==> config.mk <==
export PLATFORM = asap7
export DESIGN_NAME = cell_empty_ctrl_flat
export DESIGN_NICKNAME = d
export VERILOG_FILES = /design/src/rtl/cell_empty_ctrl_if.sv /design/src/rtl/cell_empty_ctrl.sv /design/src/flat_wrapper.sv
export SDC_FILE = /design/constraint.sdc
export NUM_CORES = 1
export LEC_CHECK = 0
export ABC_AREA = 1
export BUFFER_PORTS_ARGS = -buffer_cell BUFx2_ASAP7_75t_R
export CORE_MARGIN = 1.2
export CORE_UTILIZATION = 35
export CORNER = WC
export CTS_CLUSTER_DIAMETER = 30
export DETAILED_ROUTE_END_ITERATION = 16
export PLACE_DENSITY = 0.79
export SLEW_MARGIN = 20
export SYNTH_ARGS = -nofsm -noshare
export SYNTH_HDL_FRONTEND = slang
export SYNTH_SLANG_ARGS = --single-unit
==> constraint.sdc <==
# times in ps, capacitances in fF
create_clock -name clk -period 440 [get_ports clk]
set_input_delay 44 -clock clk [delete_from_list [all_inputs] [get_ports clk]]
set_output_delay 44 -clock clk [all_outputs]
set_load 1 [all_outputs]
==> src/rtl/cell_empty_ctrl_if.sv <==
// Memory-side bus of the empty-cell controller: one single-port RAM with separate
// read and write enables and a registered read port (q valid one cycle after rden).
interface cell_empty_ctrl_if #(
   parameter int DATA_WIDTH = 96,
   parameter int ADDR_WIDTH = 8
);
   logic [ADDR_WIDTH-1:0] mem_addr;
   logic [DATA_WIDTH-1:0] mem_data;
   logic                  mem_wren;
   logic                  mem_rden;
   logic [DATA_WIDTH-1:0] mem_q;

   modport master (
      output mem_addr,
      output mem_data,
      output mem_wren,
      output mem_rden,
      input  mem_q
   );

   modport slave (
      input  mem_addr,
      input  mem_data,
      input  mem_wren,
      input  mem_rden,
      output mem_q
   );
endinterface

==> src/rtl/cell_empty_ctrl.sv <==
// Sequencer for one cell's secondary position memory: fills particles into
// addresses 1..N, commits N to address 0, and later streams them back out.
module cell_empty_ctrl #(
   parameter int DATA_WIDTH   = 96,
   parameter int PARTICLE_NUM = 220,
   parameter int ADDR_WIDTH   = 8
) (
   input  logic                  clk,
   input  logic                  rst,
   input  logic                  fill_start,
   input  logic                  in_valid,
   input  logic [DATA_WIDTH-1:0] in_data,
   output logic                  in_ready,
   input  logic                  commit,
   output logic                  commit_done,
   input  logic                  rd_start,
   output logic                  out_valid,
   output logic [DATA_WIDTH-1:0] out_data,
   output logic                  out_last,
   output logic                  rd_done,
   output logic [ADDR_WIDTH-1:0] count,
   output logic                  overflow,
   output logic                  busy,
   cell_empty_ctrl_if.master     mem
);

   // Address 0 holds the count, so only PARTICLE_NUM-1 particles fit.
   localparam logic [ADDR_WIDTH-1:0] CAP = ADDR_WIDTH'(PARTICLE_NUM - 1);

   typedef enum logic [2:0] {IDLE, FILL, COMMIT, RD_CNT, RD_WAIT, STREAM} state_t;

   state_t                state;
   state_t                state_next;
   logic [ADDR_WIDTH:0]   rd_ptr;
   logic                  has_room;
   logic                  accept;
   logic                  stream_rd;
   logic [ADDR_WIDTH-1:0] stored_cnt;
   logic [ADDR_WIDTH-1:0] total;

   assign has_room   = (count < CAP);
   assign accept     = (state == FILL) && in_valid && has_room;
   assign stream_rd  = (state == STREAM) && (rd_ptr <= {1'b0, count});
   assign stored_cnt = mem.mem_q[ADDR_WIDTH-1:0];
   assign total      = (stored_cnt > CAP) ? CAP : stored_cnt;
   assign in_ready   = (state == FILL) && has_room;
   assign busy       = (state != IDLE);
   assign out_data   = out_valid ? mem.mem_q : '0;

   always_ff @(posedge clk or negedge rst) begin
      if (!rst) begin
         state <= IDLE;
      end else begin
         state <= state_next;
      end
   end

   // The write address during fill is count+1, which keeps a separate write pointer unnecessary.
   always_comb begin
      state_next   = state;
      mem.mem_wren = 1'b0;
      mem.mem_rden = 1'b0;
      mem.mem_addr = '0;
      mem.mem_data = '0;
      case (state)
         IDLE: begin
            if (fill_start) begin
               state_next = FILL;
            end else if (rd_start) begin
               state_next = RD_CNT;
            end
         end
         FILL: begin
            if (accept) begin
               mem.mem_wren = 1'b1;
               mem.mem_addr = count + 1'b1;
               mem.mem_data = in_data;
            end
            if (commit) begin
               state_next = COMMIT;
            end
         end
         COMMIT: begin
            mem.mem_wren = 1'b1;
            mem.mem_data = {{(DATA_WIDTH-ADDR_WIDTH){1'b0}}, count};
            state_next   = IDLE;
         end
         RD_CNT: begin
            mem.mem_rden = 1'b1;
            state_next   = RD_WAIT;
         end
         RD_WAIT: begin
            state_next = (total == '0) ? IDLE : STREAM;
         end
         STREAM: begin
            if (stream_rd) begin
               mem.mem_rden = 1'b1;
               mem.mem_addr = rd_ptr[ADDR_WIDTH-1:0];
            end
            if (out_last) begin
               state_next = IDLE;
            end
         end
         default: state_next = IDLE;
      endcase
   end

   always_ff @(posedge clk or negedge rst) begin
      if (!rst) begin
         count       <= '0;
         rd_ptr      <= '0;
         overflow    <= 1'b0;
         out_valid   <= 1'b0;
         out_last    <= 1'b0;
         commit_done <= 1'b0;
         rd_done     <= 1'b0;
      end else begin
         out_valid   <= stream_rd;
         out_last    <= stream_rd && (rd_ptr == {1'b0, count});
         commit_done <= (state == COMMIT);
         rd_done     <= ((state == RD_WAIT) && (total == '0)) ||
                        ((state == STREAM) && out_last);
         if ((state == IDLE) && fill_start) begin
            count    <= '0;
            overflow <= 1'b0;
         end
         if (accept) begin
            count <= count + 1'b1;
         end
         if ((state == FILL) && in_valid && !has_room) begin
            overflow <= 1'b1;
         end
         if (state == RD_WAIT) begin
            count  <= total;
            rd_ptr <= {{ADDR_WIDTH{1'b0}}, 1'b1};
         end
         if (stream_rd) begin
            rd_ptr <= rd_ptr + 1'b1;
         end
      end
   end

endmodule
==> src/flat_wrapper.sv <==
// flat-port wrapper written by rule: the top's interface ports become plain ports
module cell_empty_ctrl_flat 
#(
   parameter int DATA_WIDTH   = 96,
   parameter int PARTICLE_NUM = 220,
   parameter int ADDR_WIDTH   = 8
)
  (clk, rst, fill_start, in_valid, in_data, in_ready, commit, commit_done, rd_start, out_valid, out_data, out_last, rd_done, count, overflow, busy, mem_mem_addr, mem_mem_data, mem_mem_wren, mem_mem_rden, mem_mem_q);
  cell_empty_ctrl_if #(.DATA_WIDTH(DATA_WIDTH), .ADDR_WIDTH(ADDR_WIDTH)) mem_i ();
  input  logic clk;
  input  logic rst;
  input  logic fill_start;
  input  logic in_valid;
  input  logic [DATA_WIDTH-1:0] in_data;
  output logic in_ready;
  input  logic commit;
  output logic commit_done;
  input  logic rd_start;
  output logic out_valid;
  output logic [DATA_WIDTH-1:0] out_data;
  output logic out_last;
  output logic rd_done;
  output logic [ADDR_WIDTH-1:0] count;
  output logic overflow;
  output logic busy;
  output wire logic [$bits(mem_i.mem_addr)-1:0] mem_mem_addr;
  output wire logic [$bits(mem_i.mem_data)-1:0] mem_mem_data;
  output wire logic [$bits(mem_i.mem_wren)-1:0] mem_mem_wren;
  output wire logic [$bits(mem_i.mem_rden)-1:0] mem_mem_rden;
  input wire logic [$bits(mem_i.mem_q)-1:0] mem_mem_q;
  assign mem_mem_addr = mem_i.mem_addr;
  assign mem_mem_data = mem_i.mem_data;
  assign mem_mem_wren = mem_i.mem_wren;
  assign mem_mem_rden = mem_i.mem_rden;
  assign mem_i.mem_q = mem_mem_q;
  cell_empty_ctrl #(.DATA_WIDTH(DATA_WIDTH), .PARTICLE_NUM(PARTICLE_NUM), .ADDR_WIDTH(ADDR_WIDTH)) u_core (.clk(clk), .rst(rst), .fill_start(fill_start), .in_valid(in_valid), .in_data(in_data), .in_ready(in_ready), .commit(commit), .commit_done(commit_done), .rd_start(rd_start), .out_valid(out_valid), .out_data(out_data), .out_last(out_last), .rd_done(rd_done), .count(count), .overflow(overflow), .busy(busy), .mem(mem_i));
endmodule
Word-level counts from Yosys, hierarchy flattened
Cells that the tools add are included.
{"block": "word_totals", "ff_bits": 25, "rom_bits": 0, "latchBits": 0, "in_bits": 198, "mem_bits_rw": 0, "out_inout_bits": 217, "mem_count": 0, "elab_cells": 64}
{"block": "classes", "shift": 0, "eq_ne": 9, "addsub": 2, "mux": 24, "n_reduce_logical": 18, "div": 0, "magnitude_cmp": 3, "mul": 0, "n_bitwise": 0}
{"cell": "$mux W96", "count": 2}
{"cell": "$pmux W96 S2", "count": 1}
{"cell": "$mux W8", "count": 6}
{"cell": "$mux W9", "count": 2}
{"cell": "$pmux W8 S2", "count": 1}
{"cell": "$mux W3", "count": 5}
{"cell": "$pmux W3 S5", "count": 1}
{"cell": "$add A9 B1 Y9 const B", "count": 1}
{"cell": "$eq A9 B8 Y1", "count": 1}
{"cell": "$le A9 B8 Y1", "count": 1}
{"cell": "$logic_and A1 B1 Y1", "count": 9}
{"cell": "$add A8 B1 Y8 const B", "count": 1}
{"cell": "$gt A8 B8 Y1 const B", "count": 1}
{"cell": "$logic_not A8 Y1", "count": 1}
{"cell": "$lt A8 B8 Y1 const B", "count": 1}
{"cell": "$eq A3 B2 Y1 const B", "count": 2}
{"cell": "$eq A3 B3 Y1 const B", "count": 2}
{"cell": "$reduce_bool A3 Y1", "count": 2}
{"cell": "$mux W1", "count": 4}
{"cell": "$pmux W1 S2", "count": 2}
{"cell": "$reduce_bool A2 Y1", "count": 2}
{"cell": "$eq A3 B1 Y1 const B", "count": 1}
{"cell": "$logic_not A3 Y1", "count": 1}
{"cell": "$ne A3 B3 Y1 const B", "count": 1}
{"cell": "5 further kinds", "count": 5}

Logic depth before layout (Yosys ltp)
Gate-level depths: netlist (run 1).
{"block": "logic_depth", "ltp_word": 5, "depth_mapped": 12, "depth_no_buf": 10}

Worst setup path after synthesis (run 1)
Ideal clock, no wire load.
{"block": "synth_timing", "path_kind": "register -> output", "from": "register u_core.rd_ptr[4]", "to": "output mem_mem_addr[5]", "stages_incl_launch_ff": 10, "arrival_ps": 409.1, "setup_slack_ps": -13.1, "n_path_buf": 1, "required_ps": 396.0, "path_cell_list": "DFFASRHQNx1 -> XOR2x2 -> NOR2x2 -> INVx3 -> OAI21x1 -> INVx1 -> NAND2x2 -> AOI21x1 -> BUFx12f -> AO21x2"}
{"block": "synth_between", "elab_chain_cells": 4}
{"element": "start: declaration", "line_no": "cell_empty_ctrl.sv:34", "text": "logic [ADDR_WIDTH:0] rd_ptr;"}
{"element": "start signal: assignment", "line_no": "cell_empty_ctrl.sv:135", "text": "rd_ptr <= {{ADDR_WIDTH{1'b0}}, 1'b1};"}
{"element": "start signal: assignment", "line_no": "cell_empty_ctrl.sv:138", "text": "rd_ptr <= rd_ptr + 1'b1;"}
{"element": "$le A9 B8 Y1", "line_no": "cell_empty_ctrl.sv:43", "text": "assign stream_rd = (state == STREAM) && (rd_ptr <= {1'b0, count});"}
{"element": "$logic_and A1 B1 Y1", "line_no": "cell_empty_ctrl.sv:43"}
{"element": "named net u_core.stream_rd", "line_no": "cell_empty_ctrl.sv:37", "text": "logic stream_rd;"}
{"element": "$mux W8", "line_no": "cell_empty_ctrl.sv:96", "text": "if (stream_rd) begin"}
{"element": "$pmux W8 S2", "line_no": "cell_empty_ctrl.sv:65", "text": "case (state)"}
{"element": "end: declaration", "line_no": "flat_wrapper.sv:26", "text": "output wire logic [$bits(mem_i.mem_addr)-1:0] mem_mem_addr;"}
The timed path passes the listed nets, and every way through them passes these cells.

Worst setup path in the final report (run 1)
{"block": "layout_timing", "from": "register u_core.count[0]", "to": "output mem_mem_data[83]"}
{"block": "layout_between", "elab_chain_cells": 4}
{"element": "start: declaration", "line_no": "cell_empty_ctrl.sv:21", "text": "output logic [ADDR_WIDTH-1:0] count,"}
{"element": "start signal: assignment", "line_no": "cell_empty_ctrl.sv:128", "text": "count <= count + 1'b1;"}
{"element": "start signal: assignment", "line_no": "cell_empty_ctrl.sv:134", "text": "count <= total;"}
{"element": "$lt A8 B8 Y1", "line_no": "cell_empty_ctrl.sv:41", "text": "assign has_room = (count < CAP);"}
{"element": "$logic_and A1 B1 Y1", "line_no": "cell_empty_ctrl.sv:42", "text": "assign accept = (state == FILL) && in_valid && has_room;"}
{"element": "$mux W96", "line_no": "cell_empty_ctrl.sv:74", "text": "if (accept) begin"}
{"element": "$pmux W96 S2", "line_no": "cell_empty_ctrl.sv:65"}
{"element": "end: declaration", "line_no": "flat_wrapper.sv:27", "text": "output wire logic [$bits(mem_i.mem_data)-1:0] mem_mem_data;"}
No other way between the ends.

==> impl_summary.md, run 1 <==
Final layout
Cells fill 63.51% of the core in the end. The net count of the finished layout is 1190. Relative to the synthesized area, the layout overhead comes to 77.32%. The library cell used most frequently in the layout, excluding fill and tap cells, is BUFx2_ASAP7_75t_R. The top cell types in the final layout, fill and taps aside, are BUFx2_ASAP7_75t_R (456), AND2x2_ASAP7_75t_R (176), NOR2x1_ASAP7_75t_R (36), INVx1_ASAP7_75t_R (34), BUFx3_ASAP7_75t_R (34).

The antenna diode count is 0. The share of post-route cells with drive strength above 1 is 76.79%. The total non-filler cell area in the finished layout is 94.60 um2.

Placement
The weighted congestion at the end of routability-driven global placement is 0.6776. The number of input and output port buffers inserted is 414. Summed over all nets, the half-perimeter wirelength after detailed placement is 2627 um. In this run the cell area measured after placement is 90.06 um2.

Critical path
The type of origin of the critical path is a flop. The capturing element type of the critical path is a primary output. Counting stages on the worst path, the most repeated cell is INVx4_ASAP7_75t_R. Traced cell by cell, the critical path runs through INVx4 -> AO21x1 -> AOI21x1 -> INVx1 -> AO21x2 -> INVx4 -> BUFx12f -> AND2x2 -> BUFx2. STA puts the critical path data arrival time at 497 ps. Data on the critical path is required at its endpoint by 396 ps. The stage delay of the slowest cell on the critical path is 122 ps.

By startpoint and endpoint, the worst setup path is classified as reg -> out. Of all nets on the critical path, the largest fanout is 21. The slowest stage of the critical path belongs to the cell DFFASRHQNx1_ASAP7_75t_R.

For flop-to-flop paths, the worst setup slack is -49 ps.

Synthesis
Summing the areas of all and, or, nand and nor instances in the mapped netlist gives 51.46% of the synthesized area. The post-synthesis instance area is about 53 um2. The synthesized netlist devotes 4.892% of its cell area to XOR and XNOR gates. Yosys attributes the largest share of cell area to AND2x2_ASAP7_75t_R (30%), DFFASRHQNx1_ASAP7_75t_R (18%), NAND2x1_ASAP7_75t_R (6.1%).

The share of Yosys cell area claimed by the top area cell type is 30.01%. The synthesized netlist devotes between 10% and 20% of its cell area to compound gates. The synthesized instance count is 482. The largest family of logic cells by synthesized area is simple AND/OR/NAND/NOR gates. In this run, distinct cell masters in the synthesized netlist total 37.

The share of the Yosys chip area taken by registers is approximately 18%. Synthesis inferred 25 register bits. The cell type contributing the most total cell area after synthesis is AND2x2_ASAP7_75t_R. For this run, the number of Yosys warnings is 1. The area share of fa/ha/maj cells after synthesis is 0.2460%. The mean area per synthesized cell is 0.1107 um2.

STA
The headroom to the max-slew limit is 43.80%. For the final database, setup skew stands at 5.472 ps. Static timing analysis puts the maximum clock frequency at about 1.8 GHz.

The number of hold-slack violations in the final timing report came to 0. The transition time at the pin with the least slew margin is between 150 and 200 ps. Setup violations remaining at the end of the flow were counted as 117. Setup repair after global routing could not meet its margin everywhere. The max-slew violation count is 0. Of the available clock period, the critical path in the final layout requires 122.9%. Across all setup checks in the final design, the least slack found is -100.7 ps.

The final critical path time including I/O delays and setup is approximately 540 ps.

Drt
After detailed routing, the average wire length per cell comes to about 2.7 um. The total length of routed wires is slightly below 3000 um. The first detailed-routing pass ran for 4 iterations. After the first detailed-routing iteration, the DRC count stood at 140. In the routed design, unresolved DRC markers number 0.

The mean number of vias per cell is 6.078. Summing over every cut layer, the via total after detailed routing is 6570. The remaining antenna violation count is 0.

Clock network
CTS placed an instance of BUFx4_ASAP7_75t_R at the clock tree root. Counting every sink on the clock net gives 25. The clock tree buffer depth is 2.

The CTS tree is built. The number of buffers created by CTS is 3. The clock-pin slew on the worst setup and hold paths is between 40 and 50 ps. The count of H-tree levels built during CTS is 1. For the worst-skew pair, the clock arrives at the later sink with an insertion delay of 80 ps.

GRT
The first global-routing pass estimated 3933 um of wire. The total overflow left after global routing is 0. The pin count of the biggest net entering global routing is 40. The global-route usage over all layers is 15.60%. The via count of the first global-routing pass is about 6300.

Run status
The final reports fail on setup timing. The run finished, with violations left.

Power
Across the VDD grid, the largest voltage drop is ~3.1 mV. Power spread over the standard cell area amounts to between 7000 and 8000 nW/um2. For this design the static power due to leakage is 1.658 uW.

Floorplanning
The die is 14.75 um wide. For this configuration, the core starts out at a cell density of 35.82%. The number of primary I/O pins is 415.

The die covers 217.4 um2. The floorplan has 45 rows. The height of the chip is around 15 um. The region available for standard cell placement spans 148.9 um2.

Min path
The path type of the worst min-delay path is in -> reg.

Job
Max-cap violations in this run came to 0.
[Yosys cell counts, drive strengths merged]
library cell  count
XOR2             15
AOI22             3
AO32              1
AO21             12
OAI22             4
NAND3             8
OA211             1
DFFASRHQN        25
AND2            184
NOR3              4
OR3               2
AND4              1
NOR2             38
TIEHI             1
INV              48
OAI21            16
AO22              8
NAND2            47
BUF              34
AOI21            12
MAJ               1
AND3             10
OA21              5
OR2               1
XNOR2             1
[worst max-delay path, delay by kind of cell (launching register included)]
kind            cells  cell delay, ps
buf+inv             5             140
flops               1             122
compound gates      3             116
simple gates        1              33
[repair_timing]
item,in CTS,in global routing
endpoints found under the hold margin,27,0
hold buffers,3,0
setup buffers,8,6
gates cloned,4,0
pin swaps,14,7
resized for setup,60,18
setup endpoints to repair,125,130
[area by class of cell]
type	count	area, um2
repair buffers	514	40.40
well taps	90	2.624
multi-input cells	374	38.07
tie cells	25	1.094
flip-flops and latches	25	9.477
clock buffers	4	0.3791
repair inverters	1	0.08748
inverters	48	2.464
fillers	840	54.34
[layer usage]
| layer | routed length [um] | vias to the layer above | GRT usage [%] | share of wire (%) |
|---|---|---|---|---|
| M3 | 1416 | 627 | 34.11 | 48 |
| M2 | 713 | 3202 | 22.33 | 24 |
| M1 | - | 2458 | - | - |
| M7 | 0 | - | 0 | 0 |
| M5 | 405 | 2 | 11.87 | 14 |
| M4 | 411 | 281 | 8.103 | 14 |
| M6 | 0 | 0 | 0 | 0 |
[final timing paths]
check                                            startpoint                            to  depth (start not counted)
min in group asynchronous                               rst  u_core.rd_ptr[2]$_DFFE_PN0P_                          2
worst max register to register  u_core.count[3]$_DFFE_PN0P_  u_core.rd_ptr[4]$_DFFE_PN0P_                         12
worst min register to register    u_core.out_last$_DFF_PN0_      u_core.rd_done$_DFF_PN0_                          1
worst max-delay path            u_core.count[0]$_DFFE_PN0P_              mem_mem_data[83]                          9
max in group asynchronous                               rst   u_core.count[5]$_DFFE_PN0P_                          2
worst min-delay path                             fill_start   u_core.overflow$_DFFE_PN0P_                          3
[flip-flops by register name, summed over array words and instances (netlist names)]
register,cells
u_core.state,3
u_core.rd_done,1
u_core.overflow,1
u_core.out_valid,1
u_core.commit_done,1
u_core.out_last,1
u_core.count,8
u_core.rd_ptr,9
[logic make-up (layout without fill, tap and decap cells)]
group / count (synthesis) / after routing
fa+ha+maj: 1 / 1
simple gates: 295 / 295
xor+xnor: 16 / 16
flops: 25 / 25
buf+inv: 82 / 567
other cells: 1 / 25
compound gates: 62 / 62
[power breakdown]
group	switching [uW]	internal, uW	total, uW
Combinational	295	323	620
Clock	16.5	11.4	27.9
Sequential	13.0	61.2	74.3
[metrics by stage]
stage / hold slack (ps) / std cells / setup slack [ps] / power, uW / setup TNS (ps)
after global routing: 0.8002 / 1081 / -112.4 / 746.4 / -11900
after global placement: 83.63 / 1056 / -7.457 / 630.5 / -396.9
final: 0.2875 / 1081 / -100.7 / 721.8 / -10555
after detailed placement: 84.00 / 1056 / -15.71 / 633.9 / -1055
after CTS: 0.5736 / 1075 / -98.79 / 701.2 / -9467
after floorplan: 15.75 / 506 / -10.41 / 435.9 / -22.69
(Power assumes the default switching activity.)
==> inputs of run 2 (changes only) <==
Settings changed: CORE_UTILIZATION 35 to 39, PLACE_DENSITY 0.79 to 0.83.
Clock period 440 ps to 600 ps, I/O delays scaled along.
==> impl_summary.md, run 2 (same netlist as run 1, synthesis figures left out) <==
Floorplanning
The die covers just under 200 um2. The floorplan core area is 131.7 um2. The horizontal extent of the die is 14.10 um.

The height of the chip is approximately 14 um. Row generation in the floorplan step produced 42 rows. The effective utilization at floorplan is 40.52%. The number of primary I/O pins is between 400 and 500.

STA
The maximum clock frequency is 1.716 GHz. The final clock period utilization by the worst path is 97.11%. The final critical path time including I/O delays and setup is 582.6 ps. The worst slack on hold paths is a little over 3 ps. The number of hold-slack violations in the final timing report is 0. The slack of the critical path is 17.36 ps. Headroom to the max-slew limit came out at 43.65%. Setup violations remaining at the end of the flow were counted as 0. Setup repair after global routing could not meet its margin everywhere. Across the routed clock network, the largest skew measured is 4.419 ps.

The transition time at the pin with the least slew margin is 180.3 ps. The max-slew violation count was 0.

Final layout
The area growth from synthesis to final layout is 62.70%. The total number of nets in the final design is 1129. Leaving out fill and tap cells, the most frequent cells in the layout are BUFx2_ASAP7_75t_R (446), AND2x2_ASAP7_75t_R (183), NAND2x1_ASAP7_75t_R (37), NOR2x1_ASAP7_75t_R (36), INVx1_ASAP7_75t_R (35).

The library cell used most frequently in the layout, excluding fill and tap cells, is BUFx2_ASAP7_75t_R. The share of post-route cells with drive strength above 1 is 74.30%. The antenna diode count is 0. The number of flip-flops in the largest register is 9. The total non-filler cell area in the finished layout is 86.79 um2. Ranked by flip-flop count, first place goes to u_core.rd_ptr.

The finished layout holds 1014 standard cells, fillers aside. The largest registers in the layout are u_core.rd_ptr x9, u_core.count x8, u_core.state x3.

Clock network
The clock passes through at most 2 buffers. The later pin in the worst-skew pair is clocked with a latency of 79 ps. The clock root buffer is BUFx4_ASAP7_75t_R. The clock-pin slew on the worst setup and hold paths is between 40 and 50 ps. TritonCTS built the clock tree. Clock tree synthesis inserted a total of 3 buffers.

The count of H-tree levels built during CTS is 1. The tree built by TritonCTS fans out to 25 sinks.

Drt
The number of iterations in the first detailed-routing pass is 4. Summed over all layers, the routed wires come to 2790 um. The remaining antenna violation count is 0. For this block, the via count after detailed routing is 6386.

The number of DRC markers in iteration 0 is ~170. After detailed routing, the wire length on M2 is 768 um. After detailed routing, the M3 layer carries 1130 um of wire. The count of unresolved DRC violations after routing is 0. After detailed routing, the average wire length per cell comes to 2.751 um. After detailed routing, the M4 layer carries 636 um of wire.

The mean number of vias per cell is 6.298.

Placement
The cell area reported after detailed placement is 84.77 um2. Counting tap cells, the placed design contains a total of 989 instances. The HPWL after detailed placement is 2461 um. OpenSTA, run right after detailed placement, puts the worst setup slack at 70.03 ps. The weighted congestion at the end of routability-driven global placement is 0.6786. Port buffering added 414 buffers.

Critical path
For the worst setup path, the data required time is 540 ps. The type of origin of the critical path is a flop. The capturing element type of the critical path is a primary output. The maximum fanout along the worst path is 9. The setup path with the least slack is of type reg -> out. STA puts the critical path data arrival time at 523 ps.

Min path
The tightest min-delay check is of the in -> async type.

Run status
The flow ran to the end, and the final reports show no timing, DRC or antenna violations.

GRT
The via count of the first global-routing pass is 5828. The pin count of the biggest net entering global routing is 39. For this run the aggregate overflow at the end of global routing stands at 0. The first global-routing pass estimated around 3800 um of wire. Global routing used 16.20% of the available tracks.

Power
Total power for the finished layout comes to approximately 460 uW. The power density over cell area is roughly 5300 nW/um2. In this run the static leakage power is 1.426 uW. The worst IR drop on VDD is 2.301 mV.

Job
The tool flagged a number of max-cap violations equal to 0.
run 2: changes by cell type in the layout (fill, tap and decap cells not counted), moves of 4 or more:
cell and change:
NAND2x1_ASAP7_75t_R +4, BUFx6f_ASAP7_75t_R -9, NAND2x2_ASAP7_75t_R -4, BUFx12f_ASAP7_75t_R -6, BUFx2_ASAP7_75t_R -10, AND2x2_ASAP7_75t_R +7, AND2x4_ASAP7_75t_R -7, BUFx3_ASAP7_75t_R -33
run 2: power breakdown:
part	internal, uW	switching [uW]
logic	182	199
registers	44.9	11.2
clock network	8.38	12.5
total	235	222
run 2: final cells by class:
class	count	area (um2)
tie	25	1.094
clock buffer	4	0.3791
multi-input combinational	374	37.37
timing repair inverter	1	0.05832
tap	84	2.449
timing repair buffer	453	33.55
inverter	48	2.420
sequential	25	9.477
fill	804	44.86
run 2: final timing paths:
| path | start | end | slack (ps) | depth (start not counted) |
|---|---|---|---|---|
| setup reg to reg | u_core.rd_ptr[6]$_DFFE_PN0P_ | u_core.rd_ptr[3]$_DFFE_PN0P_ | 118 | 9 |
| max in group asynchronous | rst | u_core.count[1]$_DFFE_PN0P_ | 554 | 1 |
| hold reg to reg | u_core.out_last$_DFF_PN0_ | u_core.rd_done$_DFF_PN0_ | 95 | 1 |
| setup / recovery | u_core.count[2]$_DFFE_PN0P_ | mem_mem_addr[1] | 17 | 10 |
| hold / removal | rst | u_core.rd_ptr[8]$_DFFE_PN0P_ | 3 | 1 |
| min in group clk | mem_mem_q[7] | u_core.count[7]$_DFFE_PN0P_ | 16 | 3 |
run 2: metrics by stage:
step / util, % / setup TNS (ps)
finish: 65.92 / 0
CTS: 65.34 / 0
global route: 65.92 / -3.034
global placement: 64.39 / 0
floorplan: - / 0
detailed placement: 64.39 / 0
run 2: metal layers:
metal,share of wire (%),GRT usage [%],vias to the layer above
M3,41,29.27,767
M1,-,-,2335
M2,28,28.80,3055
M5,9.0,8.191,4
M7,0,0,-
M6,0.072,0,0
M4,23,14.33,225
run 2: what timing repair did:
item                       CTS  global route
hold buffers                 0             0
setup buffers               11             9
pin swaps                    0             1
setup endpoints to repair   85            64
cloned                       1             0
resized for setup            1             1
run 2: worst max-delay path, cell delays in order (launching register included):
cell,delay [ps]
DFFASRHQNx1_ASAP7_75t_R,115
INVx2_ASAP7_75t_R,39
AO21x1_ASAP7_75t_R,41
AOI21x1_ASAP7_75t_R,17
INVx1_ASAP7_75t_R,21
AO21x2_ASAP7_75t_R,47
INVx4_ASAP7_75t_R,26
BUFx3_ASAP7_75t_R,39
NAND2x1_ASAP7_75t_R,32
OAI21x1_ASAP7_75t_R,25
BUFx2_ASAP7_75t_R,38
==> inputs of run 3 (changes only) <==
Settings changed: ABC_AREA 1 to default, CORE_AREA from default to 1.2 1.2 13 13.2, CORE_MARGIN 1.2 to default, CORE_UTILIZATION 39 to default, DIE_AREA from default to 0 0 14.2 14.4, PLACE_DENSITY 0.83 to 0.79.
==> impl_summary.md, run 3 <==
Critical path
The critical path is of the reg -> out type. The cell with the largest stage delay on the worst path is DFFASRHQNx1_ASAP7_75t_R. Walking the worst path, the cells encountered are BUFx3 -> INVx2 -> OA211x2 -> AO21x1 -> OR5x1 -> NAND2x2 -> AO32x1 -> BUFx3. The stage delay of the slowest cell on the critical path is 111 ps. The capturing element type of the critical path is a primary output. The data required time at the worst endpoint is 540 ps. The register-to-register path setup slack is 66 ps. The data arrival time of the worst path is 548 ps.

The number of buffers and inverters on the critical path is 3. The reg-to-reg endpoint is u_core.rd_ptr[3]$_DFFE_PN0P_. Of all nets on the critical path, the largest fanout is 7.

The startpoint of the worst-slack reg-to-reg timing path is u_core.rd_ptr[4]$_DFFE_PN0P_. The cell class contributing the biggest share of worst-path delay is simple AND/OR/NAND/NOR gates. The worst register-to-register path has a depth of 8. The library cell appearing most often on the critical path is BUFx3_ASAP7_75t_R. STA classifies the critical path startpoint as a flop.

GRT
The first-pass GRT wire length is 3742 um. The leftover overflow at the end of global routing is 0. The pin count of the biggest net entering global routing is 53. The layer flagged by global routing as most heavily used is M2. The global-route usage over all layers is about 15%.

The via count of the first global-routing pass is about 5800. Global routing used roughly 25% of the available M3 tracks. In the global route stage, M2 resource usage came out at 29.72%. The fraction of M4 tracks used by global routing is about 14%.

Clock network
TritonCTS built the clock tree. After clock tree synthesis, the clock-pin slew on the worst setup and hold paths is 43 ps. Counting every sink on the clock net gives 25. The later pin in the worst-skew pair is clocked with a latency of just under 80 ps.

The clock tree buffer depth is 2. The clock root buffer is BUFx4_ASAP7_75t_R. In this run the number of H-tree levels came out at 1. The count of hold buffers inserted by post-cts repair is 0. The number of buffers created by CTS is 3.

Drt
The pre-antenna-repair detailed-routing pass consisted of 4 iterations. The wire length per cell is between 2 and 3 um. The via count of the routed design is approximately 6500. The count of unresolved DRC violations after routing is 0.

Dividing the detail-routed via count by the number of cells gives 6.617. The final layout contains routed wiring with a total length of between 2000 and 3000 um. The remaining antenna violation count is 0. The number of DRC markers in iteration 0 is 138.

STA
On the final layout, the worst clock skew is about 4.5 ps. Across all setup checks in the final design, the least slack found is -7.861 ps. The final count of negative-setup-slack endpoints is 7.

Headroom to the max-slew limit came out at 44.23%. The number of hold-slack violations in the final timing report came to 0. For the finished layout, the period the worst path requires is about 610 ps. The max-slew violation count is 0.

For this run, the top clock speed supported by timing is 1.645 GHz. Setup repair after global routing could not meet its margin everywhere. The worst path uses 101.3% of the clock period. The final sum of negative setup slack is -40.23 ps.

The transition time at the pin with the least slew margin is around 180 ps.

Floorplanning
The die covers 204.5 um2. The effective utilization at floorplan is 35.63%. For this design the top-level I/O count stands at 415. The core region is 136.0 um2. The die is 14.20 um wide. The total number of placement rows is 43. Measured along the y axis, the die boundary spans between 10 and 15 um.

Final layout
The register with the most flip-flops in the layout has 9 of them. The total of fill cells in the finished design is slightly above 800. In the final layout, the registers with the most flip-flops are u_core.rd_ptr x9, u_core.count x8, u_core.state x3.

Leaving out fill and tap cells, the most frequent cells in the layout are BUFx2_ASAP7_75t_R (442), AND2x2_ASAP7_75t_R (187), INVx1_ASAP7_75t_R (26), DFFASRHQNx1_ASAP7_75t_R (25), TIEHIx1_ASAP7_75t_R (25). 0 antenna diodes ended up in the layout. The register containing the most flip-flops in the final layout is u_core.rd_ptr. The total number of nets in the final design is around 1100. The share of post-route cells with drive strength above 1 is 78.63%.

The most common cell after layout, fill and taps aside is BUFx2_ASAP7_75t_R. The final instance count without filler cells is 975. The area growth from synthesis to layout is 69.26%.

Placement
The congestion estimate from routability-driven global placement came to 0.6090. The number of input and output port buffers inserted is 414. The cell total after placement is 941. The wire-length estimate of the detail-placed layout is ~2300 um.

Synthesis
For this run, the leading register cell type out of synthesis is DFFASRHQNx1_ASAP7_75t_R. Yosys attributes the largest share of cell area to AND2x2_ASAP7_75t_R (34%), DFFASRHQNx1_ASAP7_75t_R (20%), BUFx2_ASAP7_75t_R (5.4%). For this run, asynchronously set or reset flops after synthesis account for 100.0%. For this run, the number of Yosys warnings is 1. The cell type contributing the most total cell area after synthesis is AND2x2_ASAP7_75t_R. The sequential cell area fraction in the yosys report is 19.55%. The register bit count reported by yosys is 25. The netlist uses 42 different library cells. The most repeated cell in the gate-level netlist after synthesis is AND2x2_ASAP7_75t_R.

The post-synthesis instance area is 48.48 um2. Summed over its instances, the top area cell type makes up 33.74% of the synthesized netlist area. Counting instances in the post-synthesis netlist gives the leading cell types as AND2x2_ASAP7_75t_R (187), BUFx2_ASAP7_75t_R (36), INVx1_ASAP7_75t_R (30), DFFASRHQNx1_ASAP7_75t_R (25), AO21x1_ASAP7_75t_R (22).

The synthesized instance count is 451. Dividing the synthesized area by the synthesized cell count gives 0.1075 um2.

Job
Max-cap violations in this run came to 0.

Power
The worst IR drop on VDD is 2.659 mV. Power spread over the standard cell area amounts to 5428 nW/um2. The leakage dissipation is 1.387 uW.

Min path
The tightest min-delay check is of the in -> async type.

Run status
The flow ran to the end, but the final reports show violations. The final reports fail on setup timing.
run 3: cell types whose count changed after synthesis, sizes merged, moves of 14 or more:
cell   previous run  this run
NAND2            47        16
AO32              1        17
OR3               2        16
INV              48        34
BUF              34        50
NOR2             38         6
run 3: how the worst max path moves through the flow:
stage	start	slack, ps	end	depth (start not counted)
floorplan	u_core.count[3]$_DFFE_PN0P_	62	mem_mem_addr[6]	9
global placement	u_core.rd_ptr[4]$_DFFE_PN0P_	66	mem_mem_rden	7
detailed placement	u_core.rd_ptr[4]$_DFFE_PN0P_	61	mem_mem_addr[7]	7
CTS	u_core.rd_ptr[4]$_DFFE_PN0P_	-1	mem_mem_rden	7
global route	u_core.rd_ptr[4]$_DFFE_PN0P_	-19	mem_mem_addr[2]	8
finish	u_core.rd_ptr[4]$_DFFE_PN0P_	-8	mem_mem_addr[7]	8
run 3: cells by family (layout without fill, tap and decap cells):
| logic type | Yosys count | count (layout) | synth area share [%] |
|---|---|---|---|
| flip-flops | 25 | 25 | 19.55 |
| XOR/XNOR | 5 | 5 | 1.714 |
| other | 1 | 25 | 0.09023 |
| buffers and inverters | 84 | 496 | 12.87 |
| AND/OR/NAND/NOR | 254 | 255 | 46.50 |
| AO/OA/AOI/OAI | 82 | 83 | 19.28 |
run 3: cell type report:
class / count / area (um2) / area share, %
Multi-Input combinational cell: 343 / 32.97 / 40.17
Tap cell: 86 / 2.508 / 3.056
Clock buffer: 4 / 0.5103 / 0.6219
Sequential cell: 25 / 9.477 / 11.55
Timing Repair Buffer: 458 / 33.85 / 41.26
Inverter: 34 / 1.648 / 2.008
Tie cell: 25 / 1.094 / 1.333
run 3: metal layers:
layer  share of wire, %  routed length [um]
M2                   31                 868
M3                   38                1059
M4                   22                 612
M5                  8.2                 226
M6                0.036                   1
M7                0.072                   2
run 3: what timing repair did:
action | CTS | global route
resized for setup | 7 | 6
pin swaps | 11 | 4
setup endpoints to repair | 9 | 55
gates cloned | 2 | 0
setup buffers | 14 | 14
run 3: power by group:
| part | switching (uW) | internal (uW) | total, uW |
|---|---|---|---|
| Clock | 12.6 | 12.6 | 25.2 |
| Combinational | 167 | 191 | 360 |
| Sequential | 13.2 | 47.2 | 60.5 |
| Total | 193 | 251 | 445 |
run 3: worst reg2reg max path: stages (launching register included):
cell	delay (ps)
DFFASRHQNx1_ASAP7_75t_R	111
BUFx3_ASAP7_75t_R	42
INVx2_ASAP7_75t_R	13
OA211x2_ASAP7_75t_R	48
AO21x1_ASAP7_75t_R	37
OR5x1_ASAP7_75t_R	95
BUFx2_ASAP7_75t_R	71
OA211x2_ASAP7_75t_R	73
AOI21x1_ASAP7_75t_R	19
run 3: per-stage QoR:
step / instance area [um2] / hold slack [ps] / util (%) / power (uW) / setup WS [ps]
2_1_floorplan: 49.53 / 31.75 / - / 291.6 / 62.25
3_3_place_gp: 79.04 / 84.70 / 58.10 / 396.2 / 66.30
3_5_place_dp: 79.04 / 88.90 / 58.10 / 396.4 / 61.42
4_1_cts: 80.92 / 4.855 / 59.48 / 432.5 / -1.234
5_1_grt: 82.06 / 4.747 / 60.32 / 461.8 / -19.09
6_report: 82.06 / 3.345 / 60.32 / 445.4 / -7.861
